`config.mk`:
```
export PLATFORM = asap7
export DESIGN_NAME = uart_tx
export DESIGN_NICKNAME = d
export VERILOG_FILES = /design/src/rtl/uart_pkg.sv /design/src/rtl/uart_tx.sv
export SDC_FILE = /design/constraint.sdc
export NUM_CORES = 1
export LEC_CHECK = 0
export ABC_AREA = 0
export ABC_CLOCK_PERIOD_IN_PS = 570
export BUFFER_PORTS_ARGS = -buffer_cell BUFx2_ASAP7_75t_R
export CORE_MARGIN = 1.5
export CORE_UTILIZATION = 49
export CORNER = WC
export DETAILED_ROUTE_END_ITERATION = 7
export HOLD_SLACK_MARGIN = 5.0
export PLACE_DENSITY = 0.71
export SLEW_MARGIN = 0
export SYNTH_ARGS = -nofsm -noshare
export SYNTH_HDL_FRONTEND = slang
export SYNTH_SLANG_ARGS = --single-unit
```
`constraint.sdc`:
```
# times in ps, capacitances in fF
create_clock -name clk -period 570 [get_ports clk]
set_clock_uncertainty 15 [all_clocks]
set_input_delay 114 -clock clk [delete_from_list [all_inputs] [get_ports clk]]
set_output_delay 114 -clock clk [all_outputs]
set_load 2 [all_outputs]
```
`src/rtl/uart_pkg.sv`:
```
// Shared UART definitions: transmitter state encoding and line constants.
package uart_pkg;

  typedef enum logic [2:0] {
    IDLE,
    SYNC,
    START,
    DATA,
    PARITY,
    STOP
  } uart_tx_state_t;

  // Baud divider: one tick every UART_UBRR+1 clk cycles.
  localparam int UART_UBRR = 650;

  // Level of the serial line between frames and during stop bits.
  localparam logic UART_IDLE_LEVEL = 1'b1;

endpackage

```
`src/rtl/uart_tx.sv`:
```
// UART transmitter: takes one word per valid/ready handshake and shifts it out
// LSB-first as start, data, optional parity and stop bits, one bit per baud tick.
//
// state  | meaning
// IDLE   | line high, ready for a word
// SYNC   | word latched, waiting for the first usable tick
// START  | driving the start bit (low)
// DATA   | driving data bits, LSB first
// PARITY | driving the parity bit
// STOP   | driving stop bit(s) (high)
module uart_tx
  import uart_pkg::*;
#(
  parameter int DATA_BITS  = 8,
  parameter int PARITY_EN  = 0,
  parameter int PARITY_ODD = 0,
  parameter int STOP_BITS  = 1
) (
  input  logic                 clk,
  input  logic                 reset,
  input  logic                 i_tick,
  input  logic                 i_valid,
  input  logic [DATA_BITS-1:0] i_data,
  output logic                 o_ready,
  output logic                 o_tx,
  output logic                 o_busy,
  output logic                 o_done
);

  localparam int                CNT_W     = $clog2(DATA_BITS);
  localparam logic [CNT_W-1:0]  BIT_LAST  = CNT_W'(DATA_BITS - 1);
  localparam logic              STOP_LAST = (STOP_BITS == 2);
  localparam logic              ODD       = (PARITY_ODD != 0);

  uart_tx_state_t       state;
  logic [DATA_BITS-1:0] shreg;
  logic [CNT_W-1:0]     bit_cnt;
  logic                 stop_cnt;
  logic                 parity;

  // Frame sequencer; every output is registered and changes only on a tick
  // (or on accept / frame end for the handshake flags).
  always_ff @(posedge clk or negedge reset) begin
    if (!reset) begin
      state    <= IDLE;
      shreg    <= '0;
      bit_cnt  <= '0;
      stop_cnt <= 1'b0;
      parity   <= 1'b0;
      o_tx     <= UART_IDLE_LEVEL;
      o_ready  <= 1'b1;
      o_busy   <= 1'b0;
      o_done   <= 1'b0;
    end else begin
      o_done <= 1'b0;
      case (state)
        IDLE: begin
          // A tick arriving with the accept is deliberately ignored so the
          // start bit always gets a full tick period.
          if (i_valid && o_ready) begin
            shreg   <= i_data;
            parity  <= (^i_data) ^ ODD;
            o_ready <= 1'b0;
            o_busy  <= 1'b1;
            state   <= SYNC;
          end
        end
        SYNC: begin
          if (i_tick) begin
            o_tx  <= 1'b0;
            state <= START;
          end
        end
        START: begin
          if (i_tick) begin
            o_tx    <= shreg[0];
            bit_cnt <= '0;
            state   <= DATA;
          end
        end
        DATA: begin
          if (i_tick) begin
            if (bit_cnt == BIT_LAST) begin
              if (PARITY_EN != 0) begin
                o_tx  <= parity;
                state <= PARITY;
              end else begin
                o_tx     <= UART_IDLE_LEVEL;
                stop_cnt <= 1'b0;
                state    <= STOP;
              end
            end else begin
              shreg   <= shreg >> 1;
              o_tx    <= shreg[1];
              bit_cnt <= bit_cnt + CNT_W'(1);
            end
          end
        end
        PARITY: begin
          if (i_tick) begin
            o_tx     <= UART_IDLE_LEVEL;
            stop_cnt <= 1'b0;
            state    <= STOP;
          end
        end
        STOP: begin
          if (i_tick) begin
            if (stop_cnt == STOP_LAST) begin
              o_done  <= 1'b1;
              o_ready <= 1'b1;
              o_busy  <= 1'b0;
              state   <= IDLE;
            end else begin
              stop_cnt <= 1'b1;
            end
          end
        end
        default: begin
          o_tx    <= UART_IDLE_LEVEL;
          o_ready <= 1'b1;
          o_busy  <= 1'b0;
          state   <= IDLE;
        end
      endcase
    end
  end

endmodule

```
# Yosys cells after proc, flatten, opt, wreduce, memory -nomap -nowiden
# Index checks and enable logic that the tools add are counted.
# word_totals
regBits	19
latch_bits	0
ramBits	0
rom_bits	0
in_bits	12
output_inout_bits	4
word_cells	78
memories	0
# op_classes
addsub	1
multipliers	0
div_mod_pow	0
magnitude_cmp	0
n_eq_ne	15
n_shift	0
n_mux	39
bitwise	2
n_reduce_logical	13
# ops
op	count
$mux 3	11
$mux 8	3
$mux 1	18
$ne 2x2->1 const B	9
$pmux 3 s6	1
$pmux 8 s2	1
$reduce_and 4->1	3
$reduce_and 5->1	2
$eq 3x3->1 const B	3
$pmux 1 s3	3
$reduce_and 8->1	1
$eq 3x2->1 const B	2
$pmux 3 s2	1
$pmux 1 s5	1
$reduce_bool 2->1	2
$reduce_or 4->1	1
$add 3x1->3 const B	1
$eq 3x1->1 const B	1
$logic_not 3->1	1
$reduce_bool 3->1	1
$not 1->1	2
$reduce_or 2->1	1
$logic_and 1x1->1	1

# Logic depth before layout (Yosys ltp)
# Gate-level depths: netlist of the first run.
# depth
depth_word	4
ltp_mapped	8
mapped_depth_nobuf	5

# Least setup slack after synthesis of the first run
# No wires, ideal clock.
# synth_path
path_kind	input port to flip-flop
start	in i_tick
end	reg shreg[4]
setup_ps	34.0
arrival_ps	369.7
required_time_ps	521.0
slack_ps	151.3
cell_stages	8
n_path_buf	3
path_cell_list	BUFx6f -> INVx1 -> OR3x1 -> AO221x2 -> BUFx6f -> BUFx12f -> NAND2x1 -> OA21x2
# synth_via
elab_chain_len	2
# synth_lines
element	line	source
start, declared	uart_tx.sv:21	input logic i_tick,
$ne 2x2->1 (no source line)	n/a	
$reduce_and 4->1 (no source line)	n/a	
end signal, assigned	uart_tx.sv:61	shreg <= i_data;
end signal, assigned	uart_tx.sv:93	shreg <= shreg >> 1;
end, declared	uart_tx.sv:36	logic [DATA_BITS-1:0] shreg;
# Every way passes these cells.
# A chain may end at the register's enable or synchronous reset.

# Final worst setup path of the first run
# layout_path
start	reg state[0]
end	reg shreg[7]
# layout_via
elab_chain_len	3
word_cells_on_any_way	8
cone_classes	eq/ne (4); mux (1); reduce/logical (3)
# layout_lines
element	line	source
start, declared	uart_tx.sv:35	uart_tx_state_t state;
start signal, assigned	uart_tx.sv:45	state <= IDLE;
start signal, assigned	uart_tx.sv:65	state <= SYNC;
start signal, assigned	uart_tx.sv:71	state <= START;
$eq 3x2->1 or $logic_not 3->1 (tied branches)	uart_tx.sv:56	case (state)
$ne 2x2->1 (no source line) or $reduce_bool 2->1 (tied branches)	n/a	
$reduce_and 4->1 (no source line)	n/a	
# Parallel ways exist; a longest one is shown, timed or not.

==> results.md, run 1 <==
* Total Nets Final at 157
* CTS-repair resized insts at 0
* Crit-path cells: OR5x1 > NAND2x1 > AO221x2 > AOI21x1 > AOI21x1
* Ports at 16
* Synth Flop Type: DFFASRHQNx1
* F_max at 2200 MHz
* GRT Resource Usage Total at 0.0468
* Yosys top cell area share at 0.422
* LEAKAGE at 149 nW
* Most Frequent Cell on Critical Path: AOI21x1
* Grt total ovfl at 0
* Final std cells w/o fill at 184
* RSZ-0062 raised after global routing: false
* Grt M4 use at 0.0170
* Core area at 30.9 um^2
* Final wirelength at 270 um
* Post-synth top cells: 18 x DFFASRHQNx1, 18 x NAND2x1, 17 x OA21x2
* Area growth syn-to-layout at 14.0%
* R2r endpoint: shreg[7]
* Hold Vio Cnt, Final at 0
* Largest net degree at the start of global routing at 19
* TritonCTS Sinks at 18
* Design Power at 0.179 mW
* CTS Buffer Depth at 2
* ANT cells at 0
* Crit start category: flip-flop
* CP Capture Point: shreg[7]
* Tcrit/Tclk final at 0.796
* Placed cells at 180
* CTS tree: built
* Synthesized area at roughly 16 um^2
* Setup crit end kind: flip-flop
* CTS buffer count at 3
* Wire per inst at roughly 1.5 um
* RR Startpoint: state[0]
* Detail Placement HPWL at between 200 and 250 um
* CTS root buf: BUFx2
* GRT busiest layer: M2
* Synth Register Bits at 18
* Yosys warning count at 1
* Path type of the worst min-delay path: input port to asynchronous set/reset pin
* First-pass GRT wire length at 471 um
* Iter 0 DRT Violations at 38
* First-pass DRT Iterations at 3
* Total die area at roughly 76 um^2
* Worst Path Buf+Inv at 0
* Mean Syn Cell Area at 0.140 um^2
* Largest delay share family, worst path: flip-flops
* Register area share after synthesis at 0.422
* Worst reg-to-reg setup slack at 116 ps
* Worst reg2reg path depth at 5
* Syn Inst Count at 115
* M3 GRT Util at 0.0830
* Synth async-reset ratio at 1.00
* Max incr delay on CP at 147 ps
* Clock H-tree levels at 1
* Via density at around 6.0
* Top area cells in the synthesized netlist: DFFASRHQNx1 42%, OA21x2 11%, NAND2x1 9.7%
* CP arrival at 477 ps
* Pwr/cell area at just under 10000 nW/um^2
* Critical Path RT at 593 ps
* Rel. slew slack at 0.596
* Hold Buf Count CTS at 0
* Width of the die at 8.74 um
* Cell Rows at 20
* Crit path max fanout at 16
* Final ANT Viol Nets at 0
* Vias in the first global route at around 1.1k
* Residual DRC at 0
* Setup TNS at 0 ps
* Port buffer count at 15
* Share of layout cells above drive strength 1 at 0.285
* Max IR drop VDD at 4.77 mV
* Initial Util at 0.523
* Worst-Margin Slew at around 130 ps
* Die Ht at 8.74 um
* Final setup violation count at 0
* CP Class: flip-flop to flip-flop
* Skew-Pair Late Insertion Delay at 68 ps
* Clk slew on worst S/H paths at 51 ps
* Slowest cell on the critical path: DFFASRHQNx1
* Tmin final at roughly 450 ps
* Area leader, netlist: DFFASRHQNx1
* GRT M2 Usage at 0.109
* Fill count at 172
* Post-synth cell types at 22
* Max Cap Violations at 0
* RePlAce Congestion at 0.488
* Critical Path Source: state[0]
* Vias at 1104
* Status: completed
* Post-CTS Repair Setup Buffers at 0
* Worst path depth at 5
* Slew Viols, Final at 0
[cells by family (layout without fill, tap and decap cells)]
group / after synthesis / count (layout) / synth area share
AO/OA/AOI/OAI: 42 / 42 / 0.282
buffers and inverters: 22 / 34 / 0.117
flip-flops: 18 / 18 / 0.422
other: 1 / 18 / 0.00271
AND/OR/NAND/NOR: 32 / 32 / 0.176
[placed cells by master, fill, tap and decap left out, drive strengths merged, types with 5 or more instances in the layout]
master	instances
AO21	10
TIEHI	18
DFFASRHQN	18
NAND2	18
AND3	5
INV	12
BUF	22
OR3	5
OA21	17
[report_power, final]
part | leakage, nW | total [mW] | internal, mW | switching (mW)
sequential | 45.2 | 0.0681 | 0.0502 | 0.0179
clock | 6.13 | 0.0180 | 0.00884 | 0.00920
combinational | 97.7 | 0.0929 | 0.0473 | 0.0455
[how the worst min path moves through the flow]
stage               cells past startpoint        to   from
finish                                  1  shreg[2]  reset
global route                            1  shreg[3]  reset
CTS                                     1  shreg[2]  reset
detailed placement                      1      o_tx   o_tx
global placement                        1      o_tx   o_tx
floorplan                               0   o_ready  reset
[per-stage QoR]
step / instance area [um^2] / util / setup slack [ps] / hold slack (ps)
CTS: 18.4 / 0.596 / 117 / 37.4
detailed placement: 18.0 / 0.583 / 120 / 70.3
global placement: 18.0 / 0.583 / 124 / 68.1
floorplan: 16.9 / - / 151 / 56.2
global route: 18.4 / 0.596 / 102 / 34.8
finish: 18.4 / 0.596 / 116 / 37.0
[routing by layer]
| metal | wire length, um | vias to the layer above |
|---|---|---|
| M4 | 20 | 14 |
| M7 | 0 | - |
| M2 | 104 | 613 |
| M3 | 130 | 48 |
| M1 | - | 429 |
| M6 | 0 | 0 |
| M5 | 14 | 0 |
[flip-flops by register name, indices dropped and copies added, names as in the netlist]
name / cells
o_busy: 1
o_done: 1
o_tx: 1
o_ready: 1
state: 3
shreg: 8
bit_cnt: 3
[area by class of cell]
| type | instances | area (um^2) | share of cell area |
|---|---|---|---|
| tie | 18 | 0.787 | 0.0428 |
| clock buffer | 4 | 0.394 | 0.0214 |
| inverter | 12 | 0.525 | 0.0285 |
| multi-input combinational | 74 | 7.39 | 0.401 |
| timing repair buffer | 18 | 1.33 | 0.0721 |
| sequential | 18 | 6.82 | 0.371 |
| tap | 40 | 1.17 | 0.0633 |
[worst reg2reg max path: cells and delay by family, from the launching register on]
kind            cells  stage delay [ps]
compound gates      3              147
flops               1              147
simple gates        2              116
No activity file was read; power rests on OpenSTA's default activity.
==> run 2, diff against run 1 <==
--- a/config.mk
+++ b/config.mk
@@ -6,14 +6,14 @@
 export NUM_CORES = 1
 export LEC_CHECK = 0
 export ABC_AREA = 0
-export ABC_CLOCK_PERIOD_IN_PS = 570
+export ABC_CLOCK_PERIOD_IN_PS = 410
 export BUFFER_PORTS_ARGS = -buffer_cell BUFx2_ASAP7_75t_R
 export CORE_MARGIN = 1.5
 export CORE_UTILIZATION = 49
 export CORNER = WC
 export DETAILED_ROUTE_END_ITERATION = 7
 export HOLD_SLACK_MARGIN = 5.0
-export PLACE_DENSITY = 0.71
+export PLACE_DENSITY = 0.74
 export SLEW_MARGIN = 0
 export SYNTH_ARGS = -nofsm -noshare
 export SYNTH_HDL_FRONTEND = slang
==> constraint.sdc (replaced) <==
# times in ps, capacitances in fF
create_clock -name clk -period 410 [get_ports clk]
set_clock_uncertainty 15 [all_clocks]
set_input_delay 82 -clock clk [delete_from_list [all_inputs] [get_ports clk]]
set_output_delay 82 -clock clk [all_outputs]
set_load 2 [all_outputs]
==> run 2 against run 1 <==
  * Worst setup slack got worse by 110 ps
  * Sequential power up 27%
  * Total power up 50%
  * Core utilization up 3.8 points
  * Critical path depth did not move
  * Flip-flop and latch count unchanged
  * Critical endpoint is now shreg[6]
  * Highest routed layer unchanged
==> results.md, run 2 (synthesis results as in run 1) <==
* Vias at 1173 (was 1104)
* CP arrival at 436 ps (was 477 ps)
* Initial Util at 0.523 (unchanged)
* CTS buffer count at 3 (unchanged)
* Cell Rows at 20 (unchanged)
* Critical Path RT at 437 ps (was 593 ps)
* Path type of the worst min-delay path: input port to asynchronous set/reset pin (unchanged)
* Design Power at 0.268 mW (was 0.179 mW)
* Die Ht at 8.74 um (unchanged)
* CTS root buf: BUFx2 (unchanged)
* Hold Buf Count CTS at 0 (unchanged)
* Wire per inst at 1.49 um (was 1.47 um)
* Clock H-tree levels at 1 (unchanged)
* Total Nets Final at 170 (was 157)
* Worst-Margin Slew at 122 ps (was 129 ps)
* CTS tree: built (unchanged)
* GRT Resource Usage Total at 0.0481 (was 0.0468)
* Largest register FFs at 8 (unchanged)
* Max IR drop VDD at 6.34 mV (was 4.77 mV)
* CP Capture Point: shreg[6] (was shreg[7])
* Width of the die at 8.74 um (unchanged)
* Detail Placement HPWL at 215 um (was 205 um)
* Slew Viols, Final at 0 (unchanged)
* Hold_ws at 5.56 ps (was 37.0 ps)
* Max Cap Violations at 0 (unchanged)
* Vias in the first global route at 1072 (was 1073)
* Core area at 30.9 um^2 (unchanged)
* Final std cells w/o fill at 197 (was 184)
* Setup TNS at 0 ps (unchanged)
* Layout Utilization at 0.634 (was 0.596)
* Most frequent cells in the layout: 29 x BUFx2, 18 x DFFASRHQNx1, 18 x TIEHIx1 (was 20 x BUFx2, 18 x NAND2x1, 18 x DFFASRHQNx1, 18 x TIEHIx1, 17 x OA21x2)
* RR Startpoint: state[0] (unchanged)
* Area growth syn-to-layout at 21.3% (was 14.0%)
* Pwr/cell area at 13700 nW/um^2 (was 9720 nW/um^2)
* Setup crit end kind: flip-flop (unchanged)
* Via density at 5.95 (was 6.00)
* Tmin final at 409 ps (was 454 ps)
* Clk slew on worst S/H paths at 49 ps (was 51 ps)
* First-pass GRT wire length at 477 um (was 471 um)
* Final setup violation count at 0 (unchanged)
* Share of layout cells above drive strength 1 at 0.344 (was 0.285)
* Total die area at 76.4 um^2 (unchanged)
* Top reg by flops: shreg (unchanged)
* ANT cells at 0 (unchanged)
* Largest net degree at the start of global routing at 19 (unchanged)
* RePlAce Congestion at 0.495 (was 0.488)
* Final wirelength at 293 um (was 270 um)
* Biggest regs: shreg: 8 flops, bit_cnt: 3 flops, state: 3 flops (unchanged)
* RSZ-0062 raised after global routing: true (was false)
* Commonest non-fill, non-tap cell in the layout: BUFx2 (unchanged)
* Crit path max fanout at 8 (was 16)
* Residual DRC at 0 (unchanged)
* Fill count at 169 (was 172)
* Worst reg2reg path depth at 5 (unchanged)
* TritonCTS Sinks at 18 (unchanged)
* Hold Vio Cnt, Final at 0 (unchanged)
* Grt total ovfl at 0 (unchanged)
* Tcrit/Tclk final at 0.996 (was 0.796)
* Iter 0 DRT Violations at 20 (was 38)
* CTS Buffer Depth at 2 (unchanged)
* Worst reg-to-reg setup slack at 1 ps (was 116 ps)
* Skew-Pair Late Insertion Delay at 67 ps (was 68 ps)
* LEAKAGE at 167 nW (was 149 nW)
* Rel. slew slack at 0.617 (was 0.596)
* F_max at 2450 MHz (was 2200 MHz)
* Ports at 16 (unchanged)
* R2r endpoint: shreg[6] (was shreg[7])
* Final ANT Viol Nets at 0 (unchanged)
* CP Class: flip-flop to flip-flop (unchanged)
* Placed cells at 188 (was 180)
* Critical Path Source: state[0] (unchanged)
* First-pass DRT Iterations at 3 (unchanged)
* Crit start category: flip-flop (unchanged)
* Status: completed (unchanged)
* Port buffer count at 15 (unchanged)
## run 2: repair_timing
action,CTS,global route
endpoints found under the setup margin,8,8
cloned,1,0
endpoints found under the hold margin,0,0
setup buffers,3,1
pin swaps,1,1
gates resized for setup,2,1
## run 2: how the worst min path moves through the flow
stage / end / slack [ps] / cells after the start
final: o_done / 6 / 1
after global routing: shreg[7] / 7 / 1
after CTS: o_done / 6 / 1
after detailed placement: o_tx / 69 / 1
after global placement: o_tx / 69 / 1
after floorplan: o_ready / 24 / 0
## run 2: power breakdown
group          total (mW)  internal (mW)  switching, mW
Sequential         0.0868         0.0697         0.0171
Clock              0.0250         0.0123         0.0127
Combinational       0.156         0.0786         0.0776
Total               0.268          0.161          0.107
## run 2: stage by stage
step	setup WS [ps]	cell area, um^2
after floorplan	7.61	16.9
after global placement	2.77	18.7
after detailed placement	-7.57	18.7
after CTS	3.15	19.5
after global routing	-7.14	19.6
final	1.48	19.6
## run 2: critical path, stage by stage, from the launching register on
cell	delay, ps
DFFASRHQNx1	110
BUFx3	48
OR3x1	55
AO221x2	84
NAND2x1	32
OA21x2	37
## run 2: layout make-up
type	instances	area [um^2]	area share
clock buffer	4	0.394	0.0201
inverter	12	0.525	0.0268
multi-input combinational	75	7.60	0.388
sequential	18	6.82	0.348
tap	40	1.17	0.0595
tie	18	0.787	0.0402
timing repair buffer	30	2.30	0.118
## run 2: metal layers
| layer | track usage | up-vias | routed length (um) |
|---|---|---|---|
| M5 | 0.0175 | 0 | 11 |
| M4 | 0.0138 | 13 | 28 |
| M7 | 0 | - | 0 |
| M2 | 0.107 | 627 | 105 |
| M3 | 0.0972 | 74 | 148 |
| M6 | 0 | 0 | 0 |
| M1 | - | 459 | - |
==> run 3, diff against run 2 <==
--- a/config.mk
+++ b/config.mk
@@ -8,12 +8,16 @@
 export ABC_AREA = 0
 export ABC_CLOCK_PERIOD_IN_PS = 410
 export BUFFER_PORTS_ARGS = -buffer_cell BUFx2_ASAP7_75t_R
+export CELL_PAD_IN_SITES_DETAIL_PLACEMENT = 2
+export CELL_PAD_IN_SITES_GLOBAL_PLACEMENT = 2
+export CORE_ASPECT_RATIO = 0.9
 export CORE_MARGIN = 1.5
-export CORE_UTILIZATION = 49
+export CORE_UTILIZATION = 34
 export CORNER = WC
 export DETAILED_ROUTE_END_ITERATION = 7
 export HOLD_SLACK_MARGIN = 5.0
-export PLACE_DENSITY = 0.74
+export PLACE_DENSITY_LB_ADDON = 0.1
+export SETUP_SLACK_MARGIN = 30.0
 export SLEW_MARGIN = 0
 export SYNTH_ARGS = -nofsm -noshare
 export SYNTH_HDL_FRONTEND = slang
==> run 3 against run 2 <==
  * Critical endpoint unchanged
  * Non-clock buffer count rose by 8
  * Via count rose by 4.9%
  * Clock power fell by 28%
  * Register-to-register slack improved by 16 ps
  * Cell area rose by 4.1%
  * Core utilization fell by 18 points
  * Sequential share of layout area fell by 1.4 points
  * Wire length rose by 25%
  * Die area rose by 28%
==> results.md, run 3 (synthesis results as in run 1) <==
* Ports at 16 (unchanged)
* LEAKAGE at 180 nW (was 167 nW)
* Wl on M2 at 153 um (was 105 um)
* Core area at 44.9 um^2 (was 30.9 um^2)
* CTS tree: built (unchanged)
* Port buffer count at 15 (unchanged)
* Via density at 5.86 (was 5.95)
* Grt M4 use at 0.0133 (was 0.0138)
* Tmin final at 392 ps (was 409 ps)
* CTS root buf: BUFx2 (unchanged)
* Commonest non-fill, non-tap cell in the layout: BUFx2 (unchanged)
* Max IR drop VDD at 3.38 mV (was 6.34 mV)
* CTS buffer count at 3 (unchanged)
* Max incr delay on CP at 111 ps (was 110 ps)
* First-pass DRT Iterations at 3 (unchanged)
* Max Cap Violations at 0 (unchanged)
* Wire per inst at 1.74 um (was 1.49 um)
* Area growth syn-to-layout at 26.3% (was 21.3%)
* Vias in the first global route at 1268 (was 1072)
* Final wirelength at 366 um (was 293 um)
* Slew Viols, Final at 0 (unchanged)
* Die Ht at 9.54 um (was 8.74 um)
* Largest net degree at the start of global routing at 19 (unchanged)
* Largest register FFs at 8 (unchanged)
* Worst-Margin Slew at 129 ps (was 122 ps)
* Iter 0 DRT Violations at 45 (was 20)
* F_max at 2550 MHz (was 2450 MHz)
* RSZ-0062 raised after global routing: true (unchanged)
* Worst Path Buf+Inv at 1 (unchanged)
* Residual DRC at 0 (unchanged)
* Total Nets Final at 178 (was 170)
* GRT busiest layer: M2 (unchanged)
* Fill count at 304 (was 169)
* Crit start category: flip-flop (unchanged)
* CP Class: flip-flop to flip-flop (unchanged)
* RePlAce Congestion at 0.489 (was 0.495)
* Total die area at 97.9 um^2 (was 76.4 um^2)
* Critical Path Source: state[1] (was state[0])
* Path type of the worst min-delay path: input port to asynchronous set/reset pin (unchanged)
* Top reg by flops: shreg (unchanged)
* Biggest regs: shreg: 8 flops, bit_cnt: 3 flops, state: 3 flops (unchanged)
* Design Power at 0.277 mW (was 0.268 mW)
* Rel. slew slack at 0.598 (was 0.617)
* Grt total ovfl at 0 (unchanged)
* Pwr/cell area at 13600 nW/um^2 (was 13700 nW/um^2)
* ANT cells at 0 (unchanged)
* Initial Util at 0.360 (was 0.523)
* Detail Placement HPWL at 262 um (was 215 um)
* TritonCTS Sinks at 18 (unchanged)
* Hold Vio Cnt, Final at 0 (unchanged)
* First-pass GRT wire length at 595 um (was 477 um)
* Layout Utilization at 0.454 (was 0.634)
* Wire length on M3 at 181 um (was 148 um)
* Crit path max fanout at 8 (unchanged)
* Final ANT Viol Nets at 0 (unchanged)
* GRT M2 Usage at 0.101 (was 0.107)
* Cell Rows at 23 (was 20)
* Share of layout cells above drive strength 1 at 0.390 (was 0.344)
* Final setup violation count at 0 (unchanged)
* RR Startpoint: state[1] (was state[0])
* CTS Buffer Depth at 2 (unchanged)
* Status: completed (unchanged)
* GRT Resource Usage Total at 0.0468 (was 0.0481)
* Seq. cell area at 6.82 um^2 (unchanged)
* Worst reg-to-reg setup slack at 18 ps (was 1 ps)
* WL M4 at 26 um (was 28 um)
* Clock H-tree levels at 1 (unchanged)
* Largest delay share family, worst path: compound AO/OA/AOI/OAI gates (unchanged)
* Slowest cell on the critical path: DFFASRHQNx1 (unchanged)
* Critical Path RT at 435 ps (was 437 ps)
* Most frequent cells in the layout: 37 x BUFx2, 18 x DFFASRHQNx1, 18 x TIEHIx1 (was 29 x BUFx2, 18 x DFFASRHQNx1, 18 x TIEHIx1)
* Clk slew on worst S/H paths at 48 ps (was 49 ps)
* Crit-path cells: BUFx6f > OR3x1 > AO221x2 > NAND2x1 > OA21x2 (was BUFx3 > OR3x1 > AO221x2 > NAND2x1 > OA21x2)
* Footprint of the multi-input gates at 7.63 um^2 (was 7.60 um^2)
* Tcrit/Tclk final at 0.956 (was 0.996)
* Setup crit end kind: flip-flop (unchanged)
* M3 GRT Util at 0.0997 (was 0.0972)
* Vias at 1230 (was 1173)
* Width of the die at 10.3 um (was 8.74 um)
* Skew-Pair Late Insertion Delay at 66 ps (was 67 ps)
* CP arrival at 417 ps (was 436 ps)
run 3: report_power, final:
| part | switching (mW) | internal, mW |
|---|---|---|
| Sequential | 0.0157 | 0.0697 |
| Clock | 0.0121 | 0.00593 |
| Combinational | 0.0842 | 0.0888 |
| Total | 0.112 | 0.164 |
run 3: worst paths after layout:
kind,depth (start not counted),end
worst max-delay path,5,shreg[6]
worst min-delay path,1,o_done
worst max register to register,5,shreg[6]
worst min register to register,1,o_tx
max in group asynchronous,1,o_ready
min in group clk,3,shreg[7]
run 3: through the flow:
stage                     area [um^2]  setup slack [ps]  setup TNS (ps)  hold slack (ps)  std cells
after floorplan                  16.9              8.38               0             24.2        132
after global placement           19.0              1.67               0             69.1        196
after detailed placement         19.0             -3.32           -7.28             69.7        196
after CTS                        20.3              20.0               0             9.74        208
after global routing             20.4              7.73               0             9.84        210
final                            20.4              17.9               0             9.27        210
run 3: routing by layer:
metal,share of wire,vias up
M3,0.49,53
M1,-,474
M5,0.014,0
M4,0.071,10
M7,0,-
M2,0.42,693
M6,0,0
run 3: final cells by class:
class,instances,area share
multi-input cells,75,0.374
flip-flops and latches,18,0.335
repair buffers,38,0.150
well taps,46,0.0658
tie cells,18,0.0386
inverters,12,0.0264
clock buffers,3,0.0107
run 3: timing repair:
| action | CTS | global route |
|---|---|---|
| resized for setup | 8 | 0 |
| hold buffers | 0 | 0 |
| setup buffers | 7 | 2 |
| gates cloned | 2 | 0 |
| setup endpoints to repair | 11 | 9 |
| pin swaps | 6 | 7 |
